**config.mk**
```make
export PLATFORM = asap7
export DESIGN_NAME = n1_pbus_seq
export DESIGN_NICKNAME = d
export VERILOG_FILES = /design/src/rtl/n1_pbus_pkg.sv /design/src/rtl/n1_pbus_seq.sv
export SDC_FILE = /design/constraint.sdc
export NUM_CORES = 1
export LEC_CHECK = 0
export ABC_AREA = 1
export BUFFER_PORTS_ARGS = -buffer_cell BUFx2_ASAP7_75t_R
export CORE_MARGIN = 0.75
export CORE_UTILIZATION = 40
export CORNER = BC
export CTS_CLUSTER_DIAMETER = 40
export DETAILED_ROUTE_END_ITERATION = 10
export SLEW_MARGIN = 15
export SYNTH_ARGS = -nofsm -noshare
export SYNTH_HDL_FRONTEND = slang
export SYNTH_SLANG_ARGS = --single-unit
```
**constraint.sdc**
```tcl
# times in ps, capacitances in fF
create_clock -name clk_i -period 630 [get_ports clk_i]
set_input_delay 31.5 -clock clk_i [delete_from_list [all_inputs] [get_ports clk_i]]
set_output_delay 31.5 -clock clk_i [all_outputs]
set_load 1 [all_outputs]
```
**src/rtl/n1_pbus_pkg.sv**
```systemverilog
// Shared definitions for the program-bus sequencer: request type codes and FSM states.
package N1_pbus_pkg;

  localparam logic [1:0] TYP_SEQ = 2'b00;
  localparam logic [1:0] TYP_COF = 2'b01;
  localparam logic [1:0] TYP_RD  = 2'b10;
  localparam logic [1:0] TYP_WR  = 2'b11;

  typedef enum logic [1:0] {
    IDLE = 2'b00,
    ADDR = 2'b01,
    DATA = 2'b10
  } state_t;

endpackage

```
**src/rtl/n1_pbus_seq.sv**
```systemverilog
// Program-bus sequencer: turns fetch/COF/data requests into single outstanding
// Wishbone-pipelined accesses and keeps the program counter.
module n1_pbus_seq
  import N1_pbus_pkg::*;
#(
  parameter logic [15:0] PC_RESET = 16'h0000
) (
  input  logic        clk_i,
  input  logic        async_rst_n_i,
  input  logic        fc2ps_req_i,
  input  logic [1:0]  fc2ps_typ_i,
  input  logic [15:0] fc2ps_wdat_i,
  output logic        ps2fc_gnt_o,
  output logic        ps2fc_err_o,
  input  logic        pagu2ps_adr_sel_i,
  input  logic [15:0] pagu2ps_aadr_i,
  input  logic [15:0] pagu2ps_radr_i,
  output logic [15:0] ps2ir_opc_o,
  output logic        ps2ir_opc_vld_o,
  output logic [15:0] ps2dat_rdat_o,
  output logic        ps2dat_rdat_vld_o,
  output logic [15:0] ps_pc_o,
  output logic        pbus_cyc_o,
  output logic        pbus_stb_o,
  output logic        pbus_we_o,
  output logic [15:0] pbus_adr_o,
  output logic [15:0] pbus_dat_o,
  output logic        pbus_tga_cof_o,
  output logic        pbus_tga_dat_o,
  input  logic        pbus_ack_i,
  input  logic        pbus_err_i,
  input  logic        pbus_stall_i,
  input  logic [15:0] pbus_dat_i
);

  state_t      state;
  logic [1:0]  typ_q;
  logic        bus_term;
  logic [15:0] cap_adr;

  // A new request is accepted in IDLE or in the terminating DATA cycle,
  // so back-to-back accesses keep cyc asserted.
  always_comb begin
    bus_term    = pbus_ack_i | pbus_err_i;
    ps2fc_gnt_o = async_rst_n_i & fc2ps_req_i &
                  ((state == IDLE) | ((state == DATA) & bus_term));
    case (fc2ps_typ_i)
      TYP_SEQ: cap_adr = ps_pc_o;
      TYP_COF: cap_adr = pagu2ps_adr_sel_i ? pagu2ps_aadr_i : pagu2ps_radr_i;
      default: cap_adr = pagu2ps_aadr_i;
    endcase
  end

  always_ff @(posedge clk_i or negedge async_rst_n_i) begin
    if (!async_rst_n_i) begin
      state             <= IDLE;
      typ_q             <= TYP_SEQ;
      ps_pc_o           <= PC_RESET;
      pbus_cyc_o        <= 1'b0;
      pbus_stb_o        <= 1'b0;
      pbus_we_o         <= 1'b0;
      pbus_tga_cof_o    <= 1'b0;
      pbus_tga_dat_o    <= 1'b0;
      pbus_adr_o        <= 16'h0000;
      pbus_dat_o        <= 16'h0000;
      ps2ir_opc_o       <= 16'h0000;
      ps2ir_opc_vld_o   <= 1'b0;
      ps2dat_rdat_o     <= 16'h0000;
      ps2dat_rdat_vld_o <= 1'b0;
      ps2fc_err_o       <= 1'b0;
    end else begin
      ps2ir_opc_vld_o   <= 1'b0;
      ps2dat_rdat_vld_o <= 1'b0;
      ps2fc_err_o       <= 1'b0;

      case (state)
        ADDR: if (!pbus_stall_i) begin
          pbus_stb_o <= 1'b0;
          state      <= DATA;
        end
        DATA: if (bus_term) begin
          // err wins over a simultaneous ack and suppresses data delivery
          if (pbus_err_i) begin
            ps2fc_err_o <= 1'b1;
          end else begin
            case (typ_q)
              TYP_SEQ, TYP_COF: begin
                ps2ir_opc_o     <= pbus_dat_i;
                ps2ir_opc_vld_o <= 1'b1;
              end
              TYP_RD: begin
                ps2dat_rdat_o     <= pbus_dat_i;
                ps2dat_rdat_vld_o <= 1'b1;
              end
              default: ;
            endcase
          end
          pbus_cyc_o <= 1'b0;
          state      <= IDLE;
        end
        default: ;
      endcase

      // A grant overrides the DATA->IDLE exit above.
      if (ps2fc_gnt_o) begin
        state          <= ADDR;
        typ_q          <= fc2ps_typ_i;
        pbus_cyc_o     <= 1'b1;
        pbus_stb_o     <= 1'b1;
        pbus_adr_o     <= cap_adr;
        pbus_dat_o     <= fc2ps_wdat_i;
        pbus_we_o      <= (fc2ps_typ_i == TYP_WR);
        pbus_tga_cof_o <= (fc2ps_typ_i == TYP_COF);
        pbus_tga_dat_o <= (fc2ps_typ_i == TYP_RD) | (fc2ps_typ_i == TYP_WR);
        case (fc2ps_typ_i)
          TYP_SEQ: ps_pc_o <= ps_pc_o + 16'h0001;
          TYP_COF: ps_pc_o <= cap_adr + 16'h0001;
          default: ;
        endcase
      end
    end
  end

endmodule

```
**asap7_excerpts/config.mk**
```make
# From asap7/config.mk (excerpt)
# A value set with ?= is a default, which the design's own settings replace.
export DONT_USE_CELLS          = *x1p*_ASAP7* *xp*_ASAP7*
export DONT_USE_CELLS          += SDF* ICG*
export PLACE_DENSITY ?= 0.60
export MIN_ROUTING_LAYER       ?= M2
export MIN_CLK_ROUTING_LAYER   ?= M4
export MAX_ROUTING_LAYER       ?= M7
```
**asap7_excerpts/tech.lef**
```lef
# From asap7/lef/asap7_tech_1x_201209.lef (excerpt)
LAYER M2
  TYPE ROUTING ;
  DIRECTION HORIZONTAL ;
  WIDTH 0.018 ;
  PITCH 0.045 0.036 ;
END M2
LAYER M3
  TYPE ROUTING ;
  DIRECTION VERTICAL ;
  PITCH 0.036 ;
  WIDTH 0.018 ;
END M3
LAYER M4
  TYPE ROUTING ;
  DIRECTION HORIZONTAL ;
  PITCH 0.048 ;
  WIDTH 0.024 ;
END M4
LAYER M5
  TYPE ROUTING ;
  DIRECTION VERTICAL ;
  PITCH 0.048 ;
  WIDTH 0.024 ;
END M5
LAYER M6
  TYPE ROUTING ;
  DIRECTION HORIZONTAL ;
  PITCH 0.064 ;
  WIDTH 0.032 ;
END M6
LAYER M7
  TYPE ROUTING ;
  DIRECTION VERTICAL ;
  PITCH 0.064 ;
  WIDTH 0.032 ;
  TYPE ROUTING ;
  DIRECTION VERTICAL ;
END M7
# From asap7/lef/asap7sc7p5t_28_R_1x_220121a.lef (excerpt)
SITE asap7sc7p5t
  CLASS CORE ;
  SIZE 0.054 BY 0.270 ;
END asap7sc7p5t
```
**asap7_excerpts/setRC.tcl**
```tcl
# From asap7/setRC.tcl (excerpt)
# Resistance in kohm and capacitance in fF, per um of wire. Final timing uses extracted values instead.
set_layer_rc -layer M2 -resistance 4.62311E-02 -capacitance 1.84542E-01
set_layer_rc -layer M3 -resistance 3.63251E-02 -capacitance 1.53955E-01
set_layer_rc -layer M4 -resistance 2.03083E-02 -capacitance 1.89434E-01
set_layer_rc -layer M5 -resistance 1.93005E-02 -capacitance 1.71593E-01
set_layer_rc -layer M6 -resistance 1.18619E-02 -capacitance 1.76146E-01
set_layer_rc -layer M7 -resistance 1.25311E-02 -capacitance 1.47030E-01
set_wire_rc -signal -resistance 3.23151E-02 -capacitance 1.73323E-01
set_wire_rc -clock -resistance 5.13971E-02 -capacitance 1.44549E-01
```
**asap7_excerpts/cells.lib**
```liberty
/* Excerpt of the cell library that the flow read, with its values unchanged. It holds, for a
   selection of cell families, the type with the most instances after synthesis (run 1). Some cells
   of the worst setup path after layout (run 1) are included. Delay tables are given for some arcs
   of that path. Units and nominal conditions, the same in each file, are given once. Everything
   else is left out. */
/* asap7/lib/NLDM/asap7sc7p5t_AO_RVT_FF_nldm_211120.lib.gz */
library (asap7sc7p5t_AO_RVT_FF_nldm_211120) {
  delay_model : table_lookup;
  capacitive_load_unit (1,ff);
  leakage_power_unit : "1pW";
  time_unit : "1ps";
  voltage_unit : "1V";
  nom_temperature : 0;
  nom_voltage : 0.77;
  operating_conditions (PVT_0P77V_0C) {
    process : 1;
    temperature : 0;
    voltage : 0.77;
  }
  lu_table_template (delay_template_7x7_x1) {
    variable_1 : input_net_transition;
    variable_2 : total_output_net_capacitance;
  }
  cell (AO21x1_ASAP7_75t_R) {
    area : 0.08748;
    leakage_power () {
      value : 82.0151;
    }
    pin (Y) {
      direction : output;
      function : "(A1 * A2) + (B)";
      max_capacitance : 46.08;
      timing () {
        related_pin : "A2";
        timing_sense : positive_unate;
        timing_type : combinational;
        cell_rise (delay_template_7x7_x1) {
          index_1 ("5, 10, 20, 40, 80, 160, 320");
          index_2 ("0.72, 1.44, 2.88, 5.76, 11.52, 23.04, 46.08");
          values ( \
            "12.3905, 14.6609, 18.7278, 26.4243, 41.5564, 71.7318, 132", \
            "13.773, 16.0403, 20.1113, 27.8128, 42.9539, 73.1253, 133.401", \
            "15.9433, 18.2661, 22.3658, 30.0145, 45.1426, 75.31, 135.583", \
            "18.6427, 20.9522, 25.113, 32.9493, 48.1292, 78.3025, 138.572", \
            "22.2918, 24.644, 28.7704, 36.5386, 51.8416, 82.3442, 142.557", \
            "26.7957, 29.3292, 33.5759, 41.3537, 56.4963, 86.8103, 147.537", \
            "31.6977, 34.6586, 39.2014, 47.1008, 62.3716, 92.7601, 153.257" \
          );
        }
      }
    }
    pin (A1) {
      direction : input;
      capacitance : 0.620008;
    }
    pin (A2) {
      direction : input;
      capacitance : 0.634173;
    }
    pin (B) {
      direction : input;
      capacitance : 0.634463;
    }
  }
}
/* asap7/lib/NLDM/asap7sc7p5t_INVBUF_RVT_FF_nldm_220122.lib.gz */
library (asap7sc7p5t_INVBUF_RVT_FF_nldm_211120) {
  cell (INVx1_ASAP7_75t_R) {
    area : 0.04374;
    leakage_power () {
      value : 32.6162;
    }
    pin (Y) {
      direction : output;
      function : "!A";
      max_capacitance : 46.08;
    }
    pin (A) {
      direction : input;
      capacitance : 0.683716;
    }
  }
}
/* asap7/lib/NLDM/asap7sc7p5t_SIMPLE_RVT_FF_nldm_211120.lib.gz */
library (asap7sc7p5t_SIMPLE_RVT_FF_nldm_250407) {
  lu_table_template (delay_template_7x7) {
    variable_1 : input_net_transition;
    variable_2 : total_output_net_capacitance;
  }
  cell (NAND2x2_ASAP7_75t_R) {
    area : 0.1458;
    pin (Y) {
      direction : output;
      function : "(!A) + (!B)";
      max_capacitance : 92.16;
      timing () {
        related_pin : "A";
        timing_sense : negative_unate;
        timing_type : combinational;
        cell_rise (delay_template_7x7) {
          index_1 ("5, 10, 20, 40, 80, 160, 320");
          index_2 ("1.44, 2.88, 5.76, 11.52, 23.04, 46.08, 92.16");
          values ( \
            "7.70223, 9.71987, 13.6363, 21.3366, 36.6264, 67.135, 128.084", \
            "9.34862, 11.3785, 15.3199, 23.0438, 38.3531, 68.8662, 129.848", \
            "12.2252, 14.6549, 18.7669, 26.515, 41.8539, 72.3806, 133.367", \
            "16.3774, 19.5022, 24.8643, 33.517, 48.88, 79.4439, 140.475", \
            "22.4811, 26.5498, 33.5988, 44.9362, 62.9085, 93.5507, 154.657", \
            "31.7285, 37.1278, 46.3945, 61.2255, 84.9883, 121.485, 183.076", \
            "46.8582, 53.7978, 65.5195, 85.1937, 116.415, 164.683, 238.864" \
          );
        }
      }
    }
    pin (A) {
      direction : input;
      capacitance : 2.09909;
    }
    pin (B) {
      direction : input;
      capacitance : 2.22176;
    }
  }
  cell (NOR2x1_ASAP7_75t_R) {
    area : 0.08748;
    cell_leakage_power : 45.8729;
    leakage_power () {
      value : 45.8729;
    }
    pin (Y) {
      direction : output;
      function : "(!A * !B)";
      max_capacitance : 46.08;
    }
    pin (A) {
      direction : input;
      capacitance : 1.08944;
    }
    pin (B) {
      direction : input;
      capacitance : 1.10419;
    }
  }
}
/* asap7/lib/NLDM/asap7sc7p5t_SEQ_RVT_FF_nldm_220123.lib */
library (asap7sc7p5t_SEQ_RVT_FF_nldm_220123) {
  cell (DFFASRHQNx1_ASAP7_75t_R) {
    area : 0.37908;
    leakage_power () {
      value : 190.671;
    }
    pin (QN) {
      direction : output;
      function : "IQN";
      max_capacitance : 46.08;
    }
    pin (CLK) {
      direction : input;
      capacitance : 0.503152;
    }
    pin (D) {
      direction : input;
      capacitance : 0.623429;
    }
    pin (RESETN) {
      direction : input;
      capacitance : 0.802909;
    }
    pin (SETN) {
      direction : input;
      capacitance : 1.16446;
    }
    ff (IQN,IQNN) {
      clear : "!SETN";
      clocked_on : "CLK";
      next_state : "!D";
      preset : "!RESETN";
    }
  }
}
```
Use of the excerpt's cells after synthesis (run 1)
{ "synth_cells_by_type": {"columns": ["cell", "count", "total_area_um2"], "rows": [
  ["INVx1", 120, 5.249],
  ["DFFASRHQNx1", 91, 34.496],
  ["AO21x1", 83, 7.261],
  ["NOR2x1", 75, 6.561],
  ["NAND2x2", 2, 0.292],
  ["types not in the excerpt (28)", 201, 20.849],
  ["total", 572, 74.708]
]} }

Worst setup path after layout (run 1), arc by arc
With extracted wires. A load is pins plus wire; the timer also models wire resistance, so a delay can differ from the table's value at that load.
{ "layout_path_start": {"kind": "input to register", "port_arrival_ps": 31.5} }
{ "layout_path_arcs": {"columns": ["cell", "pins", "edges", "input_wire_delay_ps", "in_slew_ps", "fanout", "output_load_fF", "arc_delay_ps"], "rows": [
  ["BUFx2", "A -> Y", "fall -> fall", 0.0, 0.1, 1, 0.72, 10.7],
  ["BUFx2", "A -> Y", "fall -> fall", 0.1, 5.1, 31, 30.18, 37.1],
  ["AND3x1", "B -> Y", "fall -> fall", 20.2, 106.3, 18, 15.03, 58.7],
  ["NAND2x2", "A -> Y", "fall -> rise", 1.0, 82.5, 43, 37.51, 79.9],
  ["NOR2x1", "B -> Y", "rise -> fall", 7.9, 135.1, 24, 27.84, 106.9],
  ["INVx1", "A -> Y", "fall -> rise", 5.3, 166.8, 13, 13.34, 86.0],
  ["AO21x1", "A2 -> Y", "rise -> rise", 3.8, 118.5, 1, 0.69, 24.4],
  ["AND2x2", "B -> Y", "rise -> rise", 0.1, 9.7, 1, 2.27, 17.3],
  ["NOR2x2", "B -> Y", "rise -> fall", 0.2, 11.4, 1, 0.69, 6.4]
]} }
{ "layout_path_end": {"arrival_ps": 497.3, "required_time_ps": 673.8, "path_slack_ps": 176.5} }

==> results of run 1 <==
[power breakdown]
| part | internal, W | switching (W) | total, W |
|---|---|---|---|
| logic | 0.000246 | 0.000240 | 0.000486 |
| registers | 0.000358 | 0.0000602 | 0.000418 |
| clock network | 0.0000439 | 0.0000830 | 0.000127 |
| total | 0.000648 | 0.000383 | 0.00103 |
[worst paths after layout]
check | endpoint | cells past startpoint | start
worst min-delay path | ps_pc_o[10] | 2 | async_rst_n_i
worst max-delay path | ps_pc_o[13] | 9 | async_rst_n_i
max in group asynchronous | pbus_dat_o[4] | 3 | async_rst_n_i
worst min register to register | pbus_stb_o | 1 | pbus_stb_o
worst max register to register | ps_pc_o[13] | 7 | state[0]
min in group clk_i | pbus_dat_o[13] | 3 | fc2ps_wdat_i[13]
[cell usage after synthesis, types with 2 or more instances]
library cell / n / area share (%)
BUFx2: 23 / 2.2
BUFx3: 3 / 0.35
OA21x2: 7 / 0.96
INVx1: 120 / 7.0
DFFASRHQNx1: 91 / 46
NAND2x1: 46 / 5.4
OAI21x1: 23 / 3.6
NOR2x2: 4 / 0.78
AOI21x1: 21 / 3.3
NOR3x1: 2 / 0.43
AND3x1: 19 / 2.2
NAND3x1: 2 / 0.43
AO22x1: 13 / 2.3
NAND2x2: 2 / 0.39
AO21x1: 83 / 9.7
AOI22x1: 3 / 0.59
AO221x1: 3 / 0.59
AND2x2: 13 / 1.5
NOR2x1: 75 / 8.8
BUFx6f: 3 / 0.59
AO21x2: 2 / 0.27
XNOR2x2: 2 / 0.43
OAI22x1: 2 / 0.39
[flip-flops by register name, indices dropped and copies added, names as in the netlist]
| register | cells |
|---|---|
| pbus_adr_o | 16 |
| ps2dat_rdat_o | 16 |
| ps2fc_err_o | 1 |
| pbus_stb_o | 1 |
| state | 2 |
| pbus_dat_o | 16 |
| pbus_tga_cof_o | 1 |
| typ_q | 1 |
| ps2ir_opc_vld_o | 1 |
| pbus_tga_dat_o | 1 |
| ps_pc_o | 16 |
| ps2dat_rdat_vld_o | 1 |
| ps2ir_opc_o | 16 |
| pbus_we_o | 1 |
| pbus_cyc_o | 1 |
[timing repair]
action	4_1_cts	5_1_grt
setup buffers	0	0
hold buffers	26	5
endpoints found under the hold margin	49	5
[layer usage]
metal / track usage (%) / up-vias / wire, µm
M1: - / 2218 / -
M7: 0 / - / 0
M6: 0 / 0 / 0
M5: 3.682 / 0 / 99
M2: 20.21 / 3029 / 627
M4: 2.217 / 124 / 138
M3: 18.59 / 329 / 823
[cell families after synthesis]
group,Yosys count
AO/OA/AOI/OAI,158
AND/OR/NAND/NOR,168
XOR/XNOR,4
buffers and inverters,150
flip-flops,91
other,1
[stage by stage]
stage | power [W] | worst slack, ps
final | 0.001031 | 176.5
after global routing | 0.001072 | 160.2
after CTS | 0.001036 | 184.7
after detailed placement | 0.0009086 | 148.5
after global placement | 0.0009052 | 154.7
after floorplan | 0.0007465 | 409.5
[final cells by class]
class                   count  area (µm²)  share of cell area [%]
repair buffers            193       14.08                   14.79
inverters                 121       5.365                   5.633
clock buffers              10      0.9914                   1.041
well taps                 100       2.916                   3.061
flip-flops and latches     91       34.50                   36.22
tie cells                  91       3.980                   4.179
clock inverters             6      0.9914                   1.041
multi-input cells         330       32.43                   34.04
[critical path: stages]
cell	delay, ps
BUFx2	11
BUFx2	37
AND3x1	59
NAND2x2	80
NOR2x1	107
INVx1	86
AO21x1	24
AND2x2	17
NOR2x2	6
==> flow_metrics.tcl, run 1 <==
set metrics [dict create \
    wirelength_um 1688 \
    setup_viol 0 \
    num_vias 5700 \
    die_area_um2 230.0 \
    instances_no_fill 942 \
    finalSetupTns_ps 0 \
    synth_cell_type_count 33 \
    ant_nets 0 \
    yosys_warnings 1 \
    area_delta_synth_final_pct 27.50 \
    post_cts_resized 0 \
    cp_max_fo 43 \
    ys.flop_type "DFFASRHQNx1" \
    power_density_mw_per_mm2 10820 \
    grt_pass1_vias 5592 \
    fmax_mhz 2205 \
    synth_area_um2 74.71 \
    fin_skew_ps 3.196 \
    synth_seq_cells 91 \
    path_class "primary input to register" \
    worstSkewPairLatency_ps 49 \
    ioPinCount 162 \
    final_common_cell "BUFx2" \
    run_status "finished clean" \
    grt_remaining_overflow 0 \
    cts_buffers 9 \
    cts-root-buf "BUFx4" \
    final_nets 910 \
    h-tree-depth 3 \
    leakage_nw 42.40 \
    hold_class "primary input to async pin" \
    num_antenna_cells 0 \
    synthAdderAreaFrac_pct 0 \
    io_buffers 161 \
    maxCapViolCount 0 \
    yosysSeqAreaShare_pct 46.17 \
    gp_congestion 0.5685 \
    gr-usage-all-layers_pct 9.121 \
    start_kind "primary input" \
    layout-drive-gt1-share_pct 28.98 \
    hold_viol 0 \
    synth_area_per_cell_um2 0.1306 \
    yosys.area_share.xor_xnor_pct 0.8782 \
    whs_ps 2.360 \
    post-route-period-util_pct 71.99 \
    post-route-min-period_ps 453.5 \
    rsz0062_at_grt "no" \
    crit_path_end_kind "register" \
    grt_pass1_wl_um 2696 \
    drt-initial-drc-count 169 \
    die_w_um 15.17 \
    irDropWorstVdd_v 0.002374 \
    synth_compound_area_share_pct 21.86 \
    route.detailed.drc 0 \
    dp.cells 895 \
    dpl_cell_area_um2 91.01 \
    async_flop_share_pct 100.0 \
    tritoncts "built" \
    tightest_slew_ps 217.0 \
    synth-simple-area-share_pct 20.67 \
    utilization_pct 51.85 \
    nFillCells 1029 \
    cp.arrival_ps 497 \
    hpwl_um 1265 \
    die_h_um 15.17 \
    fin_area_um2 95.25 \
    clockBufferDepth 2 \
    report.final.slew_viol_count 0 \
    path_clk_slew_ps 21 \
    initial_core_util_pct 40.67 \
    synth_comb_area_leader "compound AO/OA/AOI/OAI gates" \
    grt_max_degree 63 \
    crit_required_ps 674 \
    rows 50 \
    drtPass1Iterations 4 \
    wl_per_cell_um 1.792 \
    vias_per_cell 6.051 \
    slew_headroom_pct 32.19 \
    layout_common_cells "BUFx2 (193), INVx1 (120), DFFASRHQNx1 (91), TIEHIx1 (91), AO21x1 (83)" \
    clock_sinks 91 \
    core_um2 183.7 \
    r2r_setup_slack_ps 178 \
    synthCells 572 \
]
Note: power is estimated with default switching activity, not from simulation.
==> run 2, diff against run 1 <==
PLACE_DENSITY = 0.67   (was default)
clock period = 375 ps   (was 630 ps; I/O delays follow)
==> run 2 against run 1 <==
Wire length grew 1.1%. Sequential share of layout area down 1.2 points. Final cell count is 5.2% higher. Via count up 3.2%. Clock power up 67%. Largest power group unchanged. Final area increased by 3.4%. Die area unchanged. Non-clock buffer count increased by 49. Clock skew is 0.42 ps higher. Count of clock-buffer cells in the layout up 1.
==> flow_metrics.tcl, run 2 (synthesized netlist as in run 1, its figures left out) <==
set metrics [dict create \
    gp_congestion 0.5615 \
    nFillCells 1054 \
    setup_viol 0 \
    postCtsSetupBuffers 0 \
    hold_viol 0 \
    clock_sinks 91 \
    wl_per_cell_um 1.723 \
    num_vias 5884 \
    hold_class "primary input to register" \
    path_clk_slew_ps 22 \
    worstSkewPairLatency_ps 49 \
    layout_common_cells "BUFx2 (236), INVx1 (120), DFFASRHQNx1 (91), TIEHIx1 (91), AO21x1 (83)" \
    wirelength_um 1707 \
    irDropWorstVdd_v 0.003477 \
    m4_length_um 167 \
    die_area_um2 230.0 \
    vias_per_cell 5.937 \
    io_buffers 161 \
    critPathSlowestCell "OR3x1" \
    fmax_mhz 3077 \
    grt_remaining_overflow 0 \
    path_class "register to output port" \
    cp_max_fo 42 \
    die_w_um 15.17 \
    core_um2 183.7 \
    tritoncts "built" \
    route.detailed.drc 0 \
    wl_m2_um 638 \
    worst-path-buf-inv 3 \
    clockBufferDepth 2 \
    wl_m3_um 832 \
    crit_required_ps 356 \
    drt-initial-drc-count 88 \
    initial_core_util_pct 40.67 \
    power_density_mw_per_mm2 17660 \
    die_h_um 15.17 \
    rsz0062_at_grt "no" \
    register_area_um2 34.50 \
    h-tree-depth 3 \
    grt_max_degree 66 \
    crit_path_end_kind "output port" \
    tightest_slew_ps 155.5 \
    final_nets 959 \
    cts-root-buf "BUFx4" \
    report.final.slew_viol_count 0 \
    post-route-period-util_pct 86.66 \
    grt_pass1_vias 5679 \
    gr-usage-all-layers_pct 9.222 \
    cp.arrival_ps 306 \
    cts_buffers 9 \
    final_common_cell "BUFx2" \
    hpwl_um 1249 \
    post_cts_resized 0 \
    whs_ps 1.551 \
    ioPinCount 162 \
    rows 50 \
    multi_input_area_um2 32.43 \
    ant_nets 0 \
    finalSetupTns_ps 0 \
    area_delta_synth_final_pct 31.89 \
    cpLargestDelayFamily "buffers and inverters" \
    maxCapViolCount 0 \
    fin_skew_ps 3.621 \
    slowest_delay_ps 59 \
    run_status "finished clean" \
    start_kind "register" \
    layout-drive-gt1-share_pct 32.88 \
    leakage_nw 44.85 \
    worstPathCellList "OR3x1 > NAND2x2 > BUFx3 > INVx1 > BUFx2" \
    num_antenna_cells 0 \
    drtPass1Iterations 4 \
    post-route-min-period_ps 325.0 \
    cts_hold_buf 72 \
    slew_headroom_pct 51.42 \
    grt_pass1_wl_um 2719 \
]
## run 2: cell count changes in the layout (fill, tap and decap cells not counted)
cell | previous run | this run
BUFx2 | 193 | 236
BUFx3 | 1 | 7
BUFx8 | 0 | 1
CKINVDCx5p33 | 2 | 0
INVx4 | 0 | 1
## run 2: power by group
group | internal, W | switching [W]
combinational | 0.000420 | 0.000405
clock | 0.0000818 | 0.000131
sequential | 0.000601 | 0.000102
total | 0.00110 | 0.000637
## run 2: final timing paths
check	startpoint	cells after the start	endpoint	slack, ps
hold reg to reg	pbus_stb_o	1	pbus_stb_o	40
setup / recovery	state[1]	5	ps2fc_gnt_o	50
setup reg to reg	state[1]	6	pbus_adr_o[14]	100
max in group asynchronous	async_rst_n_i	3	pbus_adr_o[13]	320
hold / removal	fc2ps_wdat_i[15]	4	pbus_dat_o[15]	2
min in group asynchronous	async_rst_n_i	3	pbus_dat_o[6]	4
## run 2: cell type report
type / instances / area share, %
clock buffers: 11 / 1.184
clock inverters: 5 / 0.4439
well taps: 100 / 2.959
inverters: 121 / 5.445
repair buffers: 242 / 18.01
flip-flops and latches: 91 / 35.01
tie cells: 91 / 4.040
multi-input cells: 330 / 32.91
## run 2: stage by stage
step / instances / utilization, % / setup slack [ps] / total power (W) / instance area (µm²)
after floorplan: 662 / - / 154.5 / 0.001254 / 78.64
after global placement: 901 / 49.83 / 97.38 / 0.001521 / 91.53
after global routing: 991 / 53.63 / 29.36 / 0.001813 / 98.53
final: 991 / 53.63 / 50.01 / 0.001740 / 98.53
after CTS: 989 / 53.56 / 45.65 / 0.001751 / 98.39
after detailed placement: 901 / 49.83 / 94.64 / 0.001525 / 91.53
## run 2: per-layer routing
metal	share of wire [%]	vias up	global-route usage (%)
M1	-	2316	-
M4	9.8	93	2.789
M2	37	3132	20.48
M3	49	343	19.18
M6	0	0	0
M7	0	-	0
M5	4.0	0	2.581
## run 2: tightest hold or removal path, delay by kind of cell
family	cells	cell delay, ps
buf+inv	2	23
simple gates	1	11
compound gates	1	13
==> run 3, diff against run 2 <==
PLACE_DENSITY = 0.69   (was 0.67)
==> run 3 against run 2 <==
The flow now finishes with violations (negative hold slack). Die area stayed put. First-iteration DRC count up 42%. Utilization is 0.13 points higher. Global-route usage rose by 0.095 points. Power up 1.6%. Final cell count decreased by 0.20%. Final area increased by 0.25%. Non-clock buffer count fell by 2. Via count grew 0.83%. Hold slack got worse by 5.1 ps. Worst setup slack improved by 20 ps. Flip-flop and latch count is the same. Critical path type unchanged.
==> flow_metrics.tcl, run 3 (synthesized netlist as in run 1, its figures left out) <==
set metrics [dict create \
    irDropWorstVdd_v 0.003668 \
    tritoncts "built" \
    initial_core_util_pct 40.67 \
    power_w 0.001768 \
    r2r_cells 6 \
    start_kind "register" \
    cp.arrival_ps 286 \
    setup_viol 0 \
    final_common_cell "BUFx2" \
    grt_remaining_overflow 0 \
    cts_buffers 9 \
    layout_common_cells "BUFx2 (233), INVx1 (120), DFFASRHQNx1 (91), TIEHIx1 (91), AO21x1 (83)" \
    gp_congestion 0.5852 \
    whs_ps -3.502 \
    route.detailed.drc 0 \
    rsz0062_at_grt "no" \
    post-route-period-util_pct 81.33 \
    die_w_um 15.17 \
    die_h_um 15.17 \
    hold_viol 3 \
    path_clk_slew_ps 21 \
    wl_per_cell_um 1.748 \
    leakage_nw 45.24 \
    hpwl_um 1265 \
    clock_sinks 91 \
    grt_use_m3_pct 19.54 \
    drtPass1Iterations 4 \
    run_status "finished, violations left" \
    wirelength_um 1729 \
    layout-drive-gt1-share_pct 32.73 \
    core_um2 183.7 \
    clockBufferDepth 2 \
    crit_required_ps 356 \
    grt_pass1_vias 5773 \
    num_antenna_cells 0 \
    vias_per_cell 5.999 \
    violations "negative hold slack" \
    report.final.slew_viol_count 0 \
    ioPinCount 162 \
    cts-root-buf "BUFx4" \
    cp_max_fo 42 \
    final_nets 957 \
    h-tree-depth 3 \
    num_vias 5933 \
    die_area_um2 230.0 \
    busiest_layer "M2" \
    area_delta_synth_final_pct 32.22 \
    grtUsagem2_pct 20.45 \
    use_m4_pct 2.598 \
    crit-reg2reg-capture "pbus_adr_o[14]" \
    crit_path_end_kind "output port" \
    tightest_slew_ps 154.2 \
    drt-initial-drc-count 125 \
    postCtsSetupBuffers 0 \
    gr-usage-all-layers_pct 9.317 \
    maxCapViolCount 0 \
    timing.rr.start "state[1]" \
    worstSkewPairLatency_ps 49 \
    r2r_setup_slack_ps 83 \
    hold_class "primary input to async pin" \
    finalSetupTns_ps 0 \
    power_density_mw_per_mm2 17900 \
    grt_max_degree 92 \
    slew_headroom_pct 51.83 \
    grt_pass1_wl_um 2754 \
    fmax_mhz 3279 \
    path_class "register to output port" \
    ant_nets 0 \
    io_buffers 161 \
    fin_skew_ps 3.667 \
    rows 50 \
    post-route-min-period_ps 305.0 \
]
## run 3: area by class of cell
type | count | area, µm²
Fill cell | 1049 | 84.93
Sequential cell | 91 | 34.50
Multi-Input combinational cell | 330 | 32.43
Timing Repair Buffer | 240 | 17.71
Inverter | 121 | 5.365
Tie cell | 91 | 3.980
Tap cell | 100 | 2.916
Clock buffer | 12 | 1.502
Clock inverter | 4 | 0.3791
## run 3: what timing repair did
item                      in CTS  in global routing
hold buffers                  68                  4
hold endpoints to repair      82                  4
gates resized for setup        0                  0
## run 3: power by group
group | switching, W | internal, W | leakage [nW] | total (W)
Clock | 0.000132 | 0.000107 | 1.51 | 0.000239
Sequential | 0.000102 | 0.000601 | 10.5 | 0.000703
Combinational | 0.000405 | 0.000420 | 33.2 | 0.000825
Total | 0.000639 | 0.00113 | 45.2 | 0.00177
## run 3: metrics by stage
step / hold slack [ps] / instance area [µm²] / util, % / setup WS, ps / instances
floorplan: 1.847 / 78.64 / - / 154.5 / 662
global placement: 34.72 / 91.65 / 49.89 / 96.45 / 901
detailed placement: 34.83 / 91.65 / 49.89 / 93.76 / 901
CTS: 0.003164 / 98.49 / 53.61 / 67.90 / 985
global route: 0.1075 / 98.78 / 53.77 / 55.08 / 989
finish: -3.502 / 98.78 / 53.77 / 70.01 / 989
## run 3: worst max path at each step
stage | startpoint | end | slack, ps
after floorplan | state[0] | ps_pc_o[6] | 155
after global placement | state[1] | pbus_adr_o[14] | 96
after detailed placement | state[1] | pbus_adr_o[14] | 94
after CTS | state[1] | ps2fc_gnt_o | 68
after global routing | state[1] | ps2fc_gnt_o | 55
final | state[1] | ps2fc_gnt_o | 70
## run 3: routing by layer
layer / vias to the layer above / routed length, µm
M7: - / 0
M6: 0 / 0
M5: 0 / 66
M4: 93 / 176
M3: 369 / 856
M2: 3159 / 629
M1: 2312 / -
## run 3: critical path: stages (launching register included)
cell         delay, ps
DFFASRHQNx1         45
OR3x1               59
NAND2x2             25
BUFx6f              27
INVx1               44
BUFx2               28
